`src/rtl/signed_muldiv_sched_pkg.sv`:
```
// Shared types and widths for the signed multiply/divide scheduler.
package muldiv_sched_pkg;

    localparam int unsigned OPND_W = 8;
    localparam int unsigned RES_W  = 16;

    typedef enum logic {
        OP_MUL = 1'b0,
        OP_DIV = 1'b1
    } op_e;

    typedef enum logic [1:0] {
        IDLE = 2'd0,
        EXEC = 2'd1,
        RESP = 2'd2
    } state_e;

endpackage

```
`src/rtl/signed_muldiv_sched_if.sv`:
```
// Request/response bundle between client blocks and the muldiv scheduler.
interface signed_muldiv_sched_if
    import muldiv_sched_pkg::*;
#(
    parameter int unsigned N_REQ = 4,
    parameter int unsigned ID_W  = 2
);
    logic [N_REQ-1:0]        req_valid;
    logic [N_REQ-1:0]        req_ready;
    logic [N_REQ-1:0]        req_op;
    logic [N_REQ*OPND_W-1:0] req_a;
    logic [N_REQ*OPND_W-1:0] req_b;
    logic                    rsp_valid;
    logic                    rsp_ready;
    logic [ID_W-1:0]         rsp_id;
    logic                    rsp_op;
    logic [RES_W-1:0]        rsp_result;
    logic                    rsp_dbz;
    logic                    busy;

    modport master (
        output req_valid, req_op, req_a, req_b, rsp_ready,
        input  req_ready, rsp_valid, rsp_id, rsp_op, rsp_result, rsp_dbz, busy
    );

    modport slave (
        input  req_valid, req_op, req_a, req_b, rsp_ready,
        output req_ready, rsp_valid, rsp_id, rsp_op, rsp_result, rsp_dbz, busy
    );
endinterface

```
`src/rtl/muldiv_sched_arb.sv`:
```
// Request arbiter: fixed priority (index 0 highest) or, with MULDIV_SCHED_RR_EN, round-robin.
module muldiv_sched_arb #(
    parameter int unsigned N_REQ = 4,
    parameter int unsigned ID_W  = 2
) (
    input  logic             clk,
    input  logic             rst,
    input  logic [N_REQ-1:0] req_valid_i,
    input  logic             accept_i,
    output logic [N_REQ-1:0] gnt_o,
    output logic [ID_W-1:0]  gnt_idx_o
);
    logic [ID_W-1:0] ptr;
    logic [ID_W-1:0] lo_idx, hi_idx;
    logic            lo_found, hi_found;

`ifdef MULDIV_SCHED_RR_EN
    logic [ID_W-1:0] ptr_q, ptr_d;

    always_comb begin
        ptr_d = ptr_q;
        if (accept_i) begin
            ptr_d = (gnt_idx_o == ID_W'(N_REQ - 1)) ? '0 : gnt_idx_o + 1'b1;
        end
    end

    always_ff @(posedge clk) begin
        if (rst) ptr_q <= '0;
        else     ptr_q <= ptr_d;
    end

    assign ptr = ptr_q;
`else
    logic unused_arb;
    assign unused_arb = ^{clk, rst, accept_i};
    assign ptr        = '0;
`endif

    // Downward scan leaves the lowest valid index overall and the lowest at/after ptr.
    always_comb begin
        lo_idx   = '0;
        hi_idx   = '0;
        lo_found = 1'b0;
        hi_found = 1'b0;
        for (int i = N_REQ - 1; i >= 0; i--) begin
            if (req_valid_i[ID_W'(i)]) begin
                lo_found = 1'b1;
                lo_idx   = ID_W'(i);
                if (ID_W'(i) >= ptr) begin
                    hi_found = 1'b1;
                    hi_idx   = ID_W'(i);
                end
            end
        end
        gnt_idx_o = hi_found ? hi_idx : lo_idx;
        gnt_o     = lo_found ? (N_REQ'(1) << gnt_idx_o) : '0;
    end
endmodule

```
`src/rtl/signed_mult_div.sv`:
```
// Combinational 8-bit signed multiplier / truncating divider with divide-by-zero flag.
module signed_mult_div
    import muldiv_sched_pkg::*;
(
    input  logic signed [OPND_W-1:0] a,
    input  logic signed [OPND_W-1:0] b,
    output logic signed [RES_W-1:0]  product,
    output logic signed [OPND_W-1:0] quotient,
    output logic                     dbz
);
    logic signed [OPND_W:0] q_wide;

    always_comb begin
        product = RES_W'(a) * RES_W'(b);
        dbz     = (b == '0);
        // One extra bit so -128/-1 yields +128 and wraps to 8'h80 on truncation.
        q_wide  = '0;
        if (!dbz) begin
            q_wide = (OPND_W+1)'(a) / (OPND_W+1)'(b);
        end
        quotient = q_wide[OPND_W-1:0];
    end
endmodule

```
`src/rtl/signed_muldiv_sched.sv`:
```
// Shares one signed_mult_div among N_REQ requesters; MULDIV_SCHED_RR_EN selects round-robin.
module signed_muldiv_sched
    import muldiv_sched_pkg::*;
#(
    parameter int unsigned N_REQ = 4,
    parameter int unsigned ID_W  = 2
) (
    input  logic                  clk,
    input  logic                  rst,
    signed_muldiv_sched_if.slave  bus
);
    state_e              state_q, state_d;
    logic [OPND_W-1:0]   opa_q, opa_d, opb_q, opb_d;
    op_e                 op_q, op_d;
    logic [ID_W-1:0]     id_q, id_d;
    logic                rsp_valid_q, rsp_valid_d;
    logic [ID_W-1:0]     rsp_id_q, rsp_id_d;
    logic                rsp_op_q, rsp_op_d;
    logic [RES_W-1:0]    rsp_result_q, rsp_result_d;
    logic                rsp_dbz_q, rsp_dbz_d;
    logic                busy_q, busy_d;

    logic [N_REQ-1:0]    gnt, req_ready;
    logic [ID_W-1:0]     gnt_idx;
    logic                accept;
    logic [OPND_W-1:0]   a_sel, b_sel;
    logic                op_sel;
    logic signed [RES_W-1:0]  product;
    logic signed [OPND_W-1:0] quotient;
    logic                dbz;

    muldiv_sched_arb #(
        .N_REQ (N_REQ),
        .ID_W  (ID_W)
    ) u_arb (
        .clk         (clk),
        .rst         (rst),
        .req_valid_i (bus.req_valid),
        .accept_i    (accept),
        .gnt_o       (gnt),
        .gnt_idx_o   (gnt_idx)
    );

    signed_mult_div u_unit (
        .a        (opa_q),
        .b        (opb_q),
        .product  (product),
        .quotient (quotient),
        .dbz      (dbz)
    );

    always_comb begin
        req_ready = (state_q == IDLE && !rst) ? gnt : '0;
        accept    = |(bus.req_valid & req_ready);
        a_sel     = '0;
        b_sel     = '0;
        op_sel    = 1'b0;
        for (int i = 0; i < N_REQ; i++) begin
            a_sel  = a_sel | (bus.req_a[i*OPND_W +: OPND_W] & {OPND_W{gnt[i]}});
            b_sel  = b_sel | (bus.req_b[i*OPND_W +: OPND_W] & {OPND_W{gnt[i]}});
            op_sel = op_sel | (bus.req_op[i] & gnt[i]);
        end
    end

    always_comb begin
        state_d      = state_q;
        opa_d        = opa_q;
        opb_d        = opb_q;
        op_d         = op_q;
        id_d         = id_q;
        rsp_id_d     = rsp_id_q;
        rsp_op_d     = rsp_op_q;
        rsp_result_d = rsp_result_q;
        rsp_dbz_d    = rsp_dbz_q;
        unique case (state_q)
            IDLE: begin
                if (accept) begin
                    opa_d   = a_sel;
                    opb_d   = b_sel;
                    op_d    = op_e'(op_sel);
                    id_d    = gnt_idx;
                    state_d = EXEC;
                end
            end
            EXEC: begin
                rsp_result_d = (op_q == OP_DIV)
                             ? {{(RES_W-OPND_W){quotient[OPND_W-1]}}, quotient}
                             : product;
                rsp_dbz_d    = dbz && (op_q == OP_DIV);
                rsp_op_d     = op_q;
                rsp_id_d     = id_q;
                state_d      = RESP;
            end
            RESP: begin
                if (bus.rsp_ready) state_d = IDLE;
            end
            default: state_d = IDLE;
        endcase
        rsp_valid_d = (state_d == RESP);
        busy_d      = (state_d != IDLE);
    end

    always_ff @(posedge clk) begin
        if (rst) begin
            state_q      <= IDLE;
            opa_q        <= '0;
            opb_q        <= '0;
            op_q         <= OP_MUL;
            id_q         <= '0;
            rsp_valid_q  <= 1'b0;
            rsp_id_q     <= '0;
            rsp_op_q     <= 1'b0;
            rsp_result_q <= '0;
            rsp_dbz_q    <= 1'b0;
            busy_q       <= 1'b0;
        end else begin
            state_q      <= state_d;
            opa_q        <= opa_d;
            opb_q        <= opb_d;
            op_q         <= op_d;
            id_q         <= id_d;
            rsp_valid_q  <= rsp_valid_d;
            rsp_id_q     <= rsp_id_d;
            rsp_op_q     <= rsp_op_d;
            rsp_result_q <= rsp_result_d;
            rsp_dbz_q    <= rsp_dbz_d;
            busy_q       <= busy_d;
        end
    end

    assign bus.req_ready  = req_ready;
    assign bus.rsp_valid  = rsp_valid_q;
    assign bus.rsp_id     = rsp_id_q;
    assign bus.rsp_op     = rsp_op_q;
    assign bus.rsp_result = rsp_result_q;
    assign bus.rsp_dbz    = rsp_dbz_q;
    assign bus.busy       = busy_q;
endmodule

```
`src/flat_wrapper.sv`:
```
// flat-port wrapper written by rule: the top's interface ports become plain ports
module signed_muldiv_sched_flat import muldiv_sched_pkg::*;
#(
    parameter int unsigned N_REQ = 4,
    parameter int unsigned ID_W  = 2
)
  (clk, rst, bus_req_valid, bus_req_op, bus_req_a, bus_req_b, bus_rsp_ready, bus_req_ready, bus_rsp_valid, bus_rsp_id, bus_rsp_op, bus_rsp_result, bus_rsp_dbz, bus_busy);
  signed_muldiv_sched_if #(.N_REQ(N_REQ), .ID_W(ID_W)) bus_i ();
  input  logic clk;
  input  logic rst;
  input wire logic [$bits(bus_i.req_valid)-1:0] bus_req_valid;
  input wire logic [$bits(bus_i.req_op)-1:0] bus_req_op;
  input wire logic [$bits(bus_i.req_a)-1:0] bus_req_a;
  input wire logic [$bits(bus_i.req_b)-1:0] bus_req_b;
  input wire logic [$bits(bus_i.rsp_ready)-1:0] bus_rsp_ready;
  output wire logic [$bits(bus_i.req_ready)-1:0] bus_req_ready;
  output wire logic [$bits(bus_i.rsp_valid)-1:0] bus_rsp_valid;
  output wire logic [$bits(bus_i.rsp_id)-1:0] bus_rsp_id;
  output wire logic [$bits(bus_i.rsp_op)-1:0] bus_rsp_op;
  output wire logic [$bits(bus_i.rsp_result)-1:0] bus_rsp_result;
  output wire logic [$bits(bus_i.rsp_dbz)-1:0] bus_rsp_dbz;
  output wire logic [$bits(bus_i.busy)-1:0] bus_busy;
  assign bus_i.req_valid = bus_req_valid;
  assign bus_i.req_op = bus_req_op;
  assign bus_i.req_a = bus_req_a;
  assign bus_i.req_b = bus_req_b;
  assign bus_i.rsp_ready = bus_rsp_ready;
  assign bus_req_ready = bus_i.req_ready;
  assign bus_rsp_valid = bus_i.rsp_valid;
  assign bus_rsp_id = bus_i.rsp_id;
  assign bus_rsp_op = bus_i.rsp_op;
  assign bus_rsp_result = bus_i.rsp_result;
  assign bus_rsp_dbz = bus_i.rsp_dbz;
  assign bus_busy = bus_i.busy;
  signed_muldiv_sched #(.N_REQ(N_REQ), .ID_W(ID_W)) u_core (.clk(clk), .rst(rst), .bus(bus_i));
endmodule
```
`config.mk`:
```
export PLATFORM = ihp-sg13g2
export DESIGN_NAME = signed_muldiv_sched_flat
export DESIGN_NICKNAME = d
export VERILOG_FILES = /design/src/rtl/signed_muldiv_sched_pkg.sv /design/src/rtl/signed_muldiv_sched_if.sv /design/src/rtl/muldiv_sched_arb.sv /design/src/rtl/signed_mult_div.sv /design/src/rtl/signed_muldiv_sched.sv /design/src/flat_wrapper.sv
export SDC_FILE = /design/constraint.sdc
export NUM_CORES = 1
export LEC_CHECK = 0
export CAP_MARGIN = 40
export CORE_UTILIZATION = 61
export CTS_CLUSTER_DIAMETER = 30
export DETAILED_ROUTE_END_ITERATION = 7
export DONT_BUFFER_PORTS = 1
export PLACE_DENSITY_LB_ADDON = 0.08
export SLEW_MARGIN = 20
export SYNTH_ARGS = -nofsm -noshare
export SYNTH_HDL_FRONTEND = slang
export SYNTH_SLANG_ARGS = --single-unit
```
`constraint.sdc`:
```
create_clock -name clk -period 9.8 [get_ports clk]
set_input_delay 0.98 -clock clk [delete_from_list [all_inputs] [get_ports clk]]
set_output_delay 0.98 -clock clk [all_outputs]
set_load 0.05 [all_outputs]
```
==> key figures, run 1 <==
Global route
  – Gr usage total: 12.0%
  – First-pass GRT wire length: between 40000 and 50000 um
  – GRT overflow: 0
  – Vias in the first global route: 8196
  – Antenna violations before repair: 0
  – Largest net degree at the start of global routing: 42

Placed design
  – Setup WS pre-CTS: 4.02 ns
  – DP HPWL: about 26000 um
  – Placed instance count: 1262
  – RD Place Congestion: 0.534
  – IO Port Bufs: 0

Logic synthesis
  – Synth cell types: 37
  – Synth top area share: 14.0%
  – Area contributors post-synth: dfrbpq_1 14%, xnor2_1 11%, o21ai_1 8.7%
  – Largest family of logic cells by synthesized area: simple AND/OR/NAND/NOR gates
  – Register area share after synthesis: between 10% and 20%
  – Synth cell count leaders: 156 x nand2_1, 135 x o21ai_1, 121 x nor2_1
  – Compound-Gate Fraction of Synth Area: 24.8%
  – Mux contribution to synthesized area: 1.96%
  – Cell count after synthesis: 1251
  – Synthesized area: 14000 sq um
  – Seq cells post-synth: 40
  – Yosys warning count: 1
  – Simple-gate portion of the synthesized area: between 30% and 40%
  – Primary FF master, synth: dfrbpq_1
  – Synthesized area per cell: 11.2 sq um
  – XOR/XNOR Fraction of Synth Area: 14.8%
  – Synth area leader: dfrbpq_1
  – Most common cell in the synthesized netlist: nand2_1

Timing
  – RSZ-0062 raised after global routing: false
  – Worst rel slew slack: 79.5%
  – Minimum hold slack: 0.295 ns
  – Worst-Margin Slew: 0.513 ns
  – Max-fanout violation count: 0
  – Slew Viols, Final: 0
  – Final Hold Fails: 0
  – Worst Setup Slack, final: 3.87 ns
  – Final Cycle Share: 60.5%
  – Maximum clock rate: around 0.17 GHz
  – Tmin final: a little under 6 ns
  – Clk_skew: 0.00778 ns
  – Setup TNS: 0 ns
  – Final setup violation count: 0

Die
  – Initial Util: 62.8%
  – Die height: 187 um
  – Die width: 187 um
  – Core area: around 22000 sq um
  – Tap cells: 0
  – Row Count: 39
  – I/O pins: 101
  – Die Area: 34800 sq um

Worst setup path
  – Crit end category: flop
  – WS Path Type: reg -> reg
  – Worst-path maximum fanout: 8
  – CP Data Required Time: around 9.8 ns
  – CP Buf/Inv Count: 3
  – Slowest-stage cell, CP: a221oi_1
  – CP arrival: 5.97 ns
  – CP max stage delay: 0.44 ns
  – Cell repeated most along the worst path: a221oi_1
  – CP Launch Type: flop
  – CP top delay family: compound AO/OA/AOI/OAI gates

Layout
  – Area Overhead vs Synth: 0.544%
  – Multi-input combinational cell area: 10800 sq um
  – Share of cells above drive strength 1: 2.28%
  – Fill count: around 1300
  – Diodes inserted: 0
  – Final Instance Count excl. Fillers: 1271
  – Fin nets: 1348
  – Reg area: 1960 sq um
  – Max FFs per register: 16

Flow run
  – Max-capacitance violation count: 0

Drt
  – Post-Route WL: 31200 um
  – Vias: 8516
  – Vias per inst: about 6.7
  – Drt drc: 0
  – DRT iter0 DRCs: 678
  – Routed WL per cell: 24.6 um
  – Routed Antenna Nets: 0
  – First-pass iteration count of the detailed router: 5

Clock tree
  – Clk buf depth: 2
  – CTS Buf Count: 9
  – H-tree depth: 3
  – Clock Pin Slew Worst Setup and Hold Paths: ~0.030 ns
  – Worst skew pair latency: 0.18 ns
  – Post-CTS Hold Fix Bufs: 0
  – CTS sink cnt: 40
  – CTS tree: done
  – # Post-CTS Setup Buffers: 0
  – CTS resizes: 0
  – Root buffer cell: buf_8

Worst hold path
  – Worst hold path type: reg -> reg

Pwr
  – Maximum VDD drop: 2.25 mV
  – Pwr dens: around 62 nW/um^2
  – Static leakage: 552 nW
  – Design Power: 0.876 mW

Outcome
  – Status: complete, no violations
==> path summary, 6_finish.rpt <==
check | from | to | slack, ns | cells after the start
max | u_core.opb_q[0]$_SDFFE_PP0P_ | u_core.bus.rsp_result[15]$_SDFFE_PP0P_ | 3.87 | 28
min reg2reg | u_core.id_q[0]$_SDFFE_PP0P_ | u_core.id_q[0]$_SDFFE_PP0P_ | 0.30 | 2
min | u_core.id_q[0]$_SDFFE_PP0P_ | u_core.id_q[0]$_SDFFE_PP0P_ | 0.30 | 2
max reg2reg | u_core.opb_q[0]$_SDFFE_PP0P_ | u_core.bus.rsp_result[15]$_SDFFE_PP0P_ | 3.87 | 28
==> per-stage QoR <==
stage	cell area, sq um	util (%)
after detailed placement	13900	62.2
final	14100	63.2
after floorplan	14300	-
after global placement	13900	62.2
after global routing	14100	63.2
after CTS	14100	63.2
==> cell type report <==
| class | count | area share (%) |
|---|---|---|
| flip-flops and latches | 40 | 13.9 |
| multi-input cells | 1058 | 76.6 |
| clock buffers | 9 | 1.51 |
| tie cells | 43 | 2.22 |
| inverters | 35 | 1.35 |
| repair buffers | 86 | 4.43 |
==> report_power, final <==
part           switching, mW  internal, mW  total, mW
clock network         0.0432        0.0673      0.111
logic                  0.319         0.182      0.502
registers             0.0224         0.241      0.263
==> kinds of logic after synthesis <==
kind of cell	after synthesis
and+or+nand+nor	569
AOI/OAI and AO/OA	332
muxes	14
DFF	40
other	2
buffers and inverters	151
xor gates and xnor gates	143
==> cells in the final DEF, fill, tap and decap left out, drive strengths merged, types with 40 or more instances in the layout <==
master	netlist	layout
a21oi	88	88
xnor2	110	110
nand2	158	158
a221oi	48	48
tiehi	1	40
o21ai	135	135
buf	116	95
nor2	124	124
nor3	56	56
dfrbpq	40	40
==> worst min-delay path, stage by stage, from the launching register on <==
cell and delay, ns:
dfrbpq_1 0.17, nand2_1 0.04, a21oi_1 0.05
==> metal layers <==
metal	track usage, %	routed length, um	vias up
Metal5	0	38	-
Metal4	0	1470	8
Metal3	20.6	15100	285
Metal2	27.9	14600	3863
Metal1	-	-	4360
Power figures use the tool's default switching activity.
==> inputs of run 2 (changes only) <==
- clock period: 9.8 -> 5.4 ns (I/O delays scaled with it)
==> run 2 against run 1 <==
  * Final cell count grew 4.0%
  * Sequential share of layout area shrank 0.41 points
  * Global-route usage grew 0.051 points
  * Power grew 89%
  * Critical path type unchanged
  * Die area is the same
  * Final area grew 3.0%
  * Sequential cell count is the same
  * Via count grew 1.9%
  * Utilization grew 1.9 points
  * Count of clock-buffer cells in the layout is the same
==> key figures, run 2 (same netlist as run 1, synthesis figures left out) <==
Outcome
  – Status: complete, no violations

Timing
  – Maximum clock rate: 0.194 GHz (+15%)
  – Final Hold Fails: 0 (unchanged)
  – Final Cycle Share: 95.2% (+35 points)
  – Minimum hold slack: 0.288 ns (-0.00694 ns)
  – Max-fanout violation count: 0 (unchanged)
  – Final setup violation count: 0 (unchanged)
  – Worst Setup Slack, final: 0.258 ns (-3.61 ns)
  – Setup TNS: 0 ns (unchanged)
  – Clk_skew: 0.00738 ns (-0.000397 ns)
  – Worst-Margin Slew: 0.468 ns (-0.0455 ns)
  – Slew Viols, Final: 0 (unchanged)
  – Worst rel slew slack: 81.3% (+1.8 points)
  – Tmin final: 5.14 ns (-0.786 ns)

Clock tree
  – CTS sink cnt: 40 (unchanged)
  – Worst skew pair latency: 0.18 ns (about the same)
  – CTS Buf Count: 9 (unchanged)
  – H-tree depth: 3 (unchanged)
  – Clk buf depth: 2 (unchanged)
  – CTS tree: done
  – Clock Pin Slew Worst Setup and Hold Paths: 0.03 ns (about the same)
  – Root buffer cell: buf_8

Global route
  – GRT overflow: 0 (unchanged)
  – Antenna violations before repair: 0 (unchanged)
  – Gr usage total: 12.0% (+0.051 points)
  – Vias in the first global route: 8173 (-0.28%)
  – First-pass GRT wire length: 49600 um (-0.29%)
  – Largest net degree at the start of global routing: 42 (unchanged)

Drt
  – DRT Metal2 WL: 14600 um (-0.30%)
  – Vias per inst: 6.56 (-2.1%)
  – Post-Route WL: 31500 um (+1.0%)
  – Drt drc: 0 (unchanged)
  – Vias: 8675 (+1.9%)
  – DRT iter0 DRCs: 722 (+6.5%)
  – Metal3 WL: 15200 um (+0.90%)
  – First-pass iteration count of the detailed router: 5 (unchanged)
  – Routed WL per cell: 23.9 um (-2.9%)
  – Wire length on Metal4: 1630 um (+11%)
  – Routed Antenna Nets: 0 (unchanged)

Layout
  – Reg area: 1960 sq um (unchanged)
  – Commonest cells after routing, fill and taps aside: 156 x nand2_1, 135 x o21ai_1, 121 x nor2_1
  – Max FFs per register: 16 (unchanged)
  – Diodes inserted: 0 (unchanged)
  – Share of cells above drive strength 1: 3.78% (+1.5 points)
  – Area Overhead vs Synth: 3.56%
  – Fill count: 1295 (-0.99%)
  – Fin nets: 1399 (+3.8%)
  – Most common cell after layout, fill and taps aside: nand2_1
  – Multi-input combinational cell area: 10800 sq um (+0.20%)
  – Core Util, Final: 65.1% (+1.9 points)
  – Final Instance Count excl. Fillers: 1322 (+4.0%)

Placed design
  – IO Port Bufs: 0 (unchanged)
  – Setup WS pre-CTS: -0.0504 ns (-4.07 ns)
  – DP HPWL: 25700 um (-0.57%)
  – RD Place Congestion: 0.544 (+2.0%)
  – Placed instance count: 1278 (+1.3%)

Die
  – Tap cells: 0 (unchanged)
  – Die Area: 34800 sq um (unchanged)
  – Core area: 22300 sq um (unchanged)
  – Row Count: 39 (unchanged)
  – Die width: 187 um (unchanged)
  – Initial Util: 62.8% (unchanged)
  – Die height: 187 um (unchanged)
  – I/O pins: 101 (unchanged)

Worst setup path
  – WS Path Type: reg -> reg
  – Worst-path maximum fanout: 8 (unchanged)
  – CP Buf/Inv Count: 7 (+4)
  – Crit end category: flop
  – Slowest-stage cell, CP: dfrbpq_1
  – CP Launch Type: flop
  – CP max stage delay: 0.26 ns (-0.18 ns)
  – CP Data Required Time: 5.45 ns (-4.39 ns)
  – CP arrival: 5.19 ns (-0.78 ns)
  – CP top delay family: simple AND/OR/NAND/NOR gates

Worst hold path
  – Worst hold path type: reg -> reg

Pwr
  – Maximum VDD drop: 2.69 mV (+20%)
  – Pwr dens: 114 nW/um^2 (+83%)
  – Static leakage: 530 nW (-4.0%)

Flow run
  – Max-capacitance violation count: 0 (unchanged)
-- run 2: final timing paths --
kind / startpoint / end / slack, ns / depth (start not counted)
max: u_core.opb_q[1]$_SDFFE_PP0P_ / u_core.bus.rsp_result[11]$_SDFFE_PP0P_ / 0.26 / 33
min: u_core.id_q[0]$_SDFFE_PP0P_ / u_core.id_q[0]$_SDFFE_PP0P_ / 0.29 / 2
max reg2reg: u_core.opb_q[1]$_SDFFE_PP0P_ / u_core.bus.rsp_result[11]$_SDFFE_PP0P_ / 0.26 / 33
min reg2reg: u_core.id_q[0]$_SDFFE_PP0P_ / u_core.id_q[0]$_SDFFE_PP0P_ / 0.29 / 2
-- run 2: tightest hold or removal path: stages (launching register included) --
cell	delay (ns)
dfrbpq_1	0.17
nand2_1	0.03
a21oi_1	0.05
-- run 2: where the power goes --
group / switching (mW) / internal (mW)
sequential: 0.0427 / 0.437
clock: 0.0782 / 0.122
combinational: 0.598 / 0.374
total: 0.719 / 0.934
-- run 2: layout make-up --
type / count / area share, %
Multi-Input combinational cell: 1058 / 74.5
Sequential cell: 40 / 13.5
Timing Repair Buffer: 137 / 7.07
Tie cell: 43 / 2.15
Clock buffer: 9 / 1.46
Inverter: 35 / 1.31
-- run 2: through the flow --
step           total power, mW  instance area (sq um)
4_1_cts                   1.59                  14200
2_1_floorplan             1.23                  14300
6_report                  1.65                  14500
5_1_grt                   1.76                  14500
3_5_place_dp              1.38                  14000
3_3_place_gp              1.37                  14000
-- run 2: timing repair --
item                                    in CTS  in global routing
gates resized for setup                      0                 13
hold buffers                                 0                  0
pin swaps                                    1                 22
endpoints found under the setup margin      14                 16
endpoints found under the hold margin        0                  0
setup buffers                                3                 32
-- run 2: per-layer routing --
metal | vias up | GRT usage [%] | share of wire, %
Metal1 | 4456 | - | -
Metal2 | 3881 | 27.0 | 46
Metal4 | 10 | 0.180 | 5.2
Metal5 | - | 0.0720 | 0.30
Metal3 | 328 | 21.3 | 48
==> inputs of run 3 (changes only) <==
- PLACE_DENSITY: default -> 0.8
- PLACE_DENSITY_LB_ADDON: 0.08 -> default
==> run 3 against run 2 <==
  * Count of clock-buffer cells in the layout unchanged
  * Maximum frequency down 0.94%
  * Final area up 0.70%
  * Utilization up 0.46 points
  * Global-route usage down 0.10 points
  * Combinational power up 2.3%
  * Non-clock buffer count up 4
  * Power up 1.6%
  * Die area unchanged
  * Critical path type unchanged
==> key figures, run 3 (same netlist as run 1, synthesis figures left out) <==
Pwr
  – Switching portion of total power: 43.9% (+0.42 points)
  – P_sw: 0.738 mW (+2.6%)
  – Register share of total power: 28.7% (-0.3 points)
  – Design Power: 1.68 mW (+1.6%)
  – Internal power: 0.942 mW (+0.84%)
  – Pwr dens: 115 nW/um^2 (+0.89%)
  – Maximum VDD drop: 2.15 mV (-20%)
  – Static leakage: 532 nW (+0.31%)
  – Combinational Power Share: 59.2% (+0.4 points)
  – Share of total power in the clock network: 12.1% (about the same)

Worst hold path
  – Worst hold path type: reg -> reg
  – Min-Delay Startpoint: u_core.id_q[0]$_SDFFE_PP0P_
  – WHS Path Cells: 2 (unchanged)
  – Worst Hold End: u_core.id_q[0]$_SDFFE_PP0P_

Timing
  – Final Hold Fails: 0 (unchanged)
  – Clk_skew: 0.00832 ns (+0.000940 ns)
  – Worst Setup Slack, final: 0.209 ns (-0.0487 ns)
  – Final setup violation count: 0 (unchanged)
  – Maximum clock rate: 0.193 GHz (-0.94%)
  – Worst rel slew slack: 81.0% (-0.33 points)
  – Tmin final: 5.19 ns (+0.0487 ns)
  – Final Cycle Share: 96.1% (+0.90 points)
  – Max-fanout violation count: 0 (unchanged)
  – Slew Viols, Final: 0 (unchanged)
  – Worst-Margin Slew: 0.476 ns (+0.00837 ns)
  – Minimum hold slack: 0.294 ns (+0.00598 ns)

Worst setup path
  – CP arrival: 5.26 ns (+0.07 ns)
  – R2R depth: 30 (-9.1%)
  – WS Path Type: reg -> reg
  – CP max stage delay: 0.31 ns (+0.05 ns)
  – Reg2reg setup slack: 0.21 ns (-0.05 ns)
  – CP Data Required Time: 5.47 ns (+0.02 ns)
  – Worst-path maximum fanout: 8 (unchanged)
  – Cell repeated most along the worst path: o21ai_1
  – R2r endpoint: u_core.bus.rsp_result[2]$_SDFFE_PP0P_
  – CP Launch Type: flop
  – Crit end category: flop
  – Slowest-stage cell, CP: o21ai_1
  – FF-to-FF Start: u_core.opb_q[5]$_SDFFE_PP0P_

Clock tree
  – Post-CTS Hold Fix Bufs: 0 (unchanged)
  – Clock Pin Slew Worst Setup and Hold Paths: 0.03 ns (about the same)
  – Clk buf depth: 2 (unchanged)
  – Worst skew pair latency: 0.18 ns (about the same)
  – CTS sink cnt: 40 (unchanged)
  – Root buffer cell: buf_8
  – H-tree depth: 3 (unchanged)
  – CTS Buf Count: 9 (unchanged)
  – CTS tree: done

Drt
  – Wire length on Metal4: 2200 um (+35%)
  – Metal3 WL: 15100 um (-0.91%)
  – Routed Antenna Nets: 0 (unchanged)
  – Routed WL per cell: 23.9 um (+0.15%)
  – DRT Metal2 WL: 14300 um (-2.2%)
  – Vias: 8852 (+2.0%)
  – DRT iter0 DRCs: 689 (-4.6%)
  – Vias per inst: 6.68 (+1.7%)
  – Post-Route WL: 31700 um (+0.45%)
  – First-pass iteration count of the detailed router: 5 (unchanged)
  – Drt drc: 0 (unchanged)

Layout
  – Commonest cells after routing, fill and taps aside: 156 x nand2_1, 135 x o21ai_1, 127 x buf_1
  – Share of cells above drive strength 1: 4.30% (+0.52 points)
  – Fill count: 1246 (-3.8%)
  – Fin nets: 1403 (+0.29%)
  – Most common cell after layout, fill and taps aside: nand2_1
  – Max FFs per register: 16 (unchanged)
  – Area Overhead vs Synth: 4.29%
  – Diodes inserted: 0 (unchanged)

Global route
  – Largest net degree at the start of global routing: 42 (unchanged)
  – First-pass GRT wire length: 49800 um (+0.29%)
  – Vias in the first global route: 8241 (+0.83%)
  – GRT overflow: 0 (unchanged)
  – Antenna violations before repair: 0 (unchanged)
  – Gr usage total: 11.9% (-0.10 points)

Placed design
  – IO Port Bufs: 0 (unchanged)
  – Setup WS pre-CTS: -0.0651 ns (-0.0147 ns)
  – RD Place Congestion: 0.551 (+1.2%)
  – DP HPWL: 25800 um (+0.40%)

Flow run
  – Max-capacitance violation count: 0 (unchanged)

Die
  – Initial Util: 62.8% (unchanged)
  – I/O pins: 101 (unchanged)
  – Core area: 22300 sq um (unchanged)
  – Tap cells: 0 (unchanged)
  – Die height: 187 um (unchanged)
  – Die Area: 34800 sq um (unchanged)
  – Row Count: 39 (unchanged)
  – Die width: 187 um (unchanged)

Outcome
  – Status: complete, no violations
## run 3: changes by cell type in the layout (fill, tap and decap cells not counted), sizes merged
cell	delta
buf	+4
## run 3: per-layer routing
metal	vias up	global-route usage [%]	part of all wire, %
Metal4	13	0.180	6.9
Metal1	4471	-	-
Metal2	3975	27.3	45
Metal5	-	0	0.43
Metal3	393	20.7	48
## run 3: area by class of cell
cell class / count / area, sq um / area share (%)
multi-input cells: 1058 / 10900 / 74.4
tie cells: 43 / 312 / 2.14
flip-flops and latches: 40 / 1960 / 13.4
repair buffers: 141 / 1070 / 7.29
clock buffers: 9 / 212 / 1.45
inverters: 35 / 191 / 1.30
## run 3: worst max path at each step
stage	from	end	cells after the start
2_1_floorplan	u_core.opb_q[0]$_SDFFE_PP0P_	u_core.bus.rsp_result[14]$_SDFFE_PP0P_	33
3_3_place_gp	u_core.opb_q[0]$_SDFFE_PP0P_	u_core.bus.rsp_result[15]$_SDFFE_PP0P_	28
3_5_place_dp	u_core.opa_q[2]$_SDFFE_PP0P_	u_core.bus.rsp_result[15]$_SDFFE_PP0P_	27
4_1_cts	u_core.opa_q[2]$_SDFFE_PP0P_	u_core.bus.rsp_result[15]$_SDFFE_PP0P_	28
5_1_grt	u_core.opb_q[1]$_SDFFE_PP0P_	u_core.bus.rsp_result[3]$_SDFFE_PP0P_	31
6_report	u_core.opb_q[5]$_SDFFE_PP0P_	u_core.bus.rsp_result[2]$_SDFFE_PP0P_	30
## run 3: what timing repair did
| action | CTS | global route |
|---|---|---|
| setup buffers | 3 | 27 |
| endpoints found under the hold margin | 0 | 0 |
| resized for setup | 0 | 24 |
| setup endpoints to repair | 13 | 16 |
| pin swaps | 1 | 21 |
## run 3: critical path, delay by kind of cell, from the launching register on
kind,cells,cell delay [ns]
and+or+nand+nor,11,1.81
AOI/OAI and AO/OA,12,1.91
xor gates and xnor gates,1,0.14
muxes,2,0.39
DFF,1,0.29
buffers and inverters,4,0.55
## run 3: per-stage QoR
step | setup TNS, ns | instance area [sq um] | utilization, % | cells
final | 0 | 14600 | 65.5 | 1326
after global routing | -0.772 | 14600 | 65.5 | 1326
after CTS | 0 | 14300 | 64.1 | 1299
after detailed placement | -0.441 | 14100 | 63.0 | 1287
after global placement | 0 | 14100 | 63.0 | 1287
after floorplan | 0 | 14300 | - | 1292
## run 3: power groups by stage
stage	sequential (mW)	combinational [mW]	clock (mW)
after CTS	0.482	0.917	0.206
after global placement	0.485	0.890	0
after global routing	0.485	1.08	0.218
final	0.482	0.995	0.203
after detailed placement	0.485	0.909	0
after floorplan	0.469	0.762	0
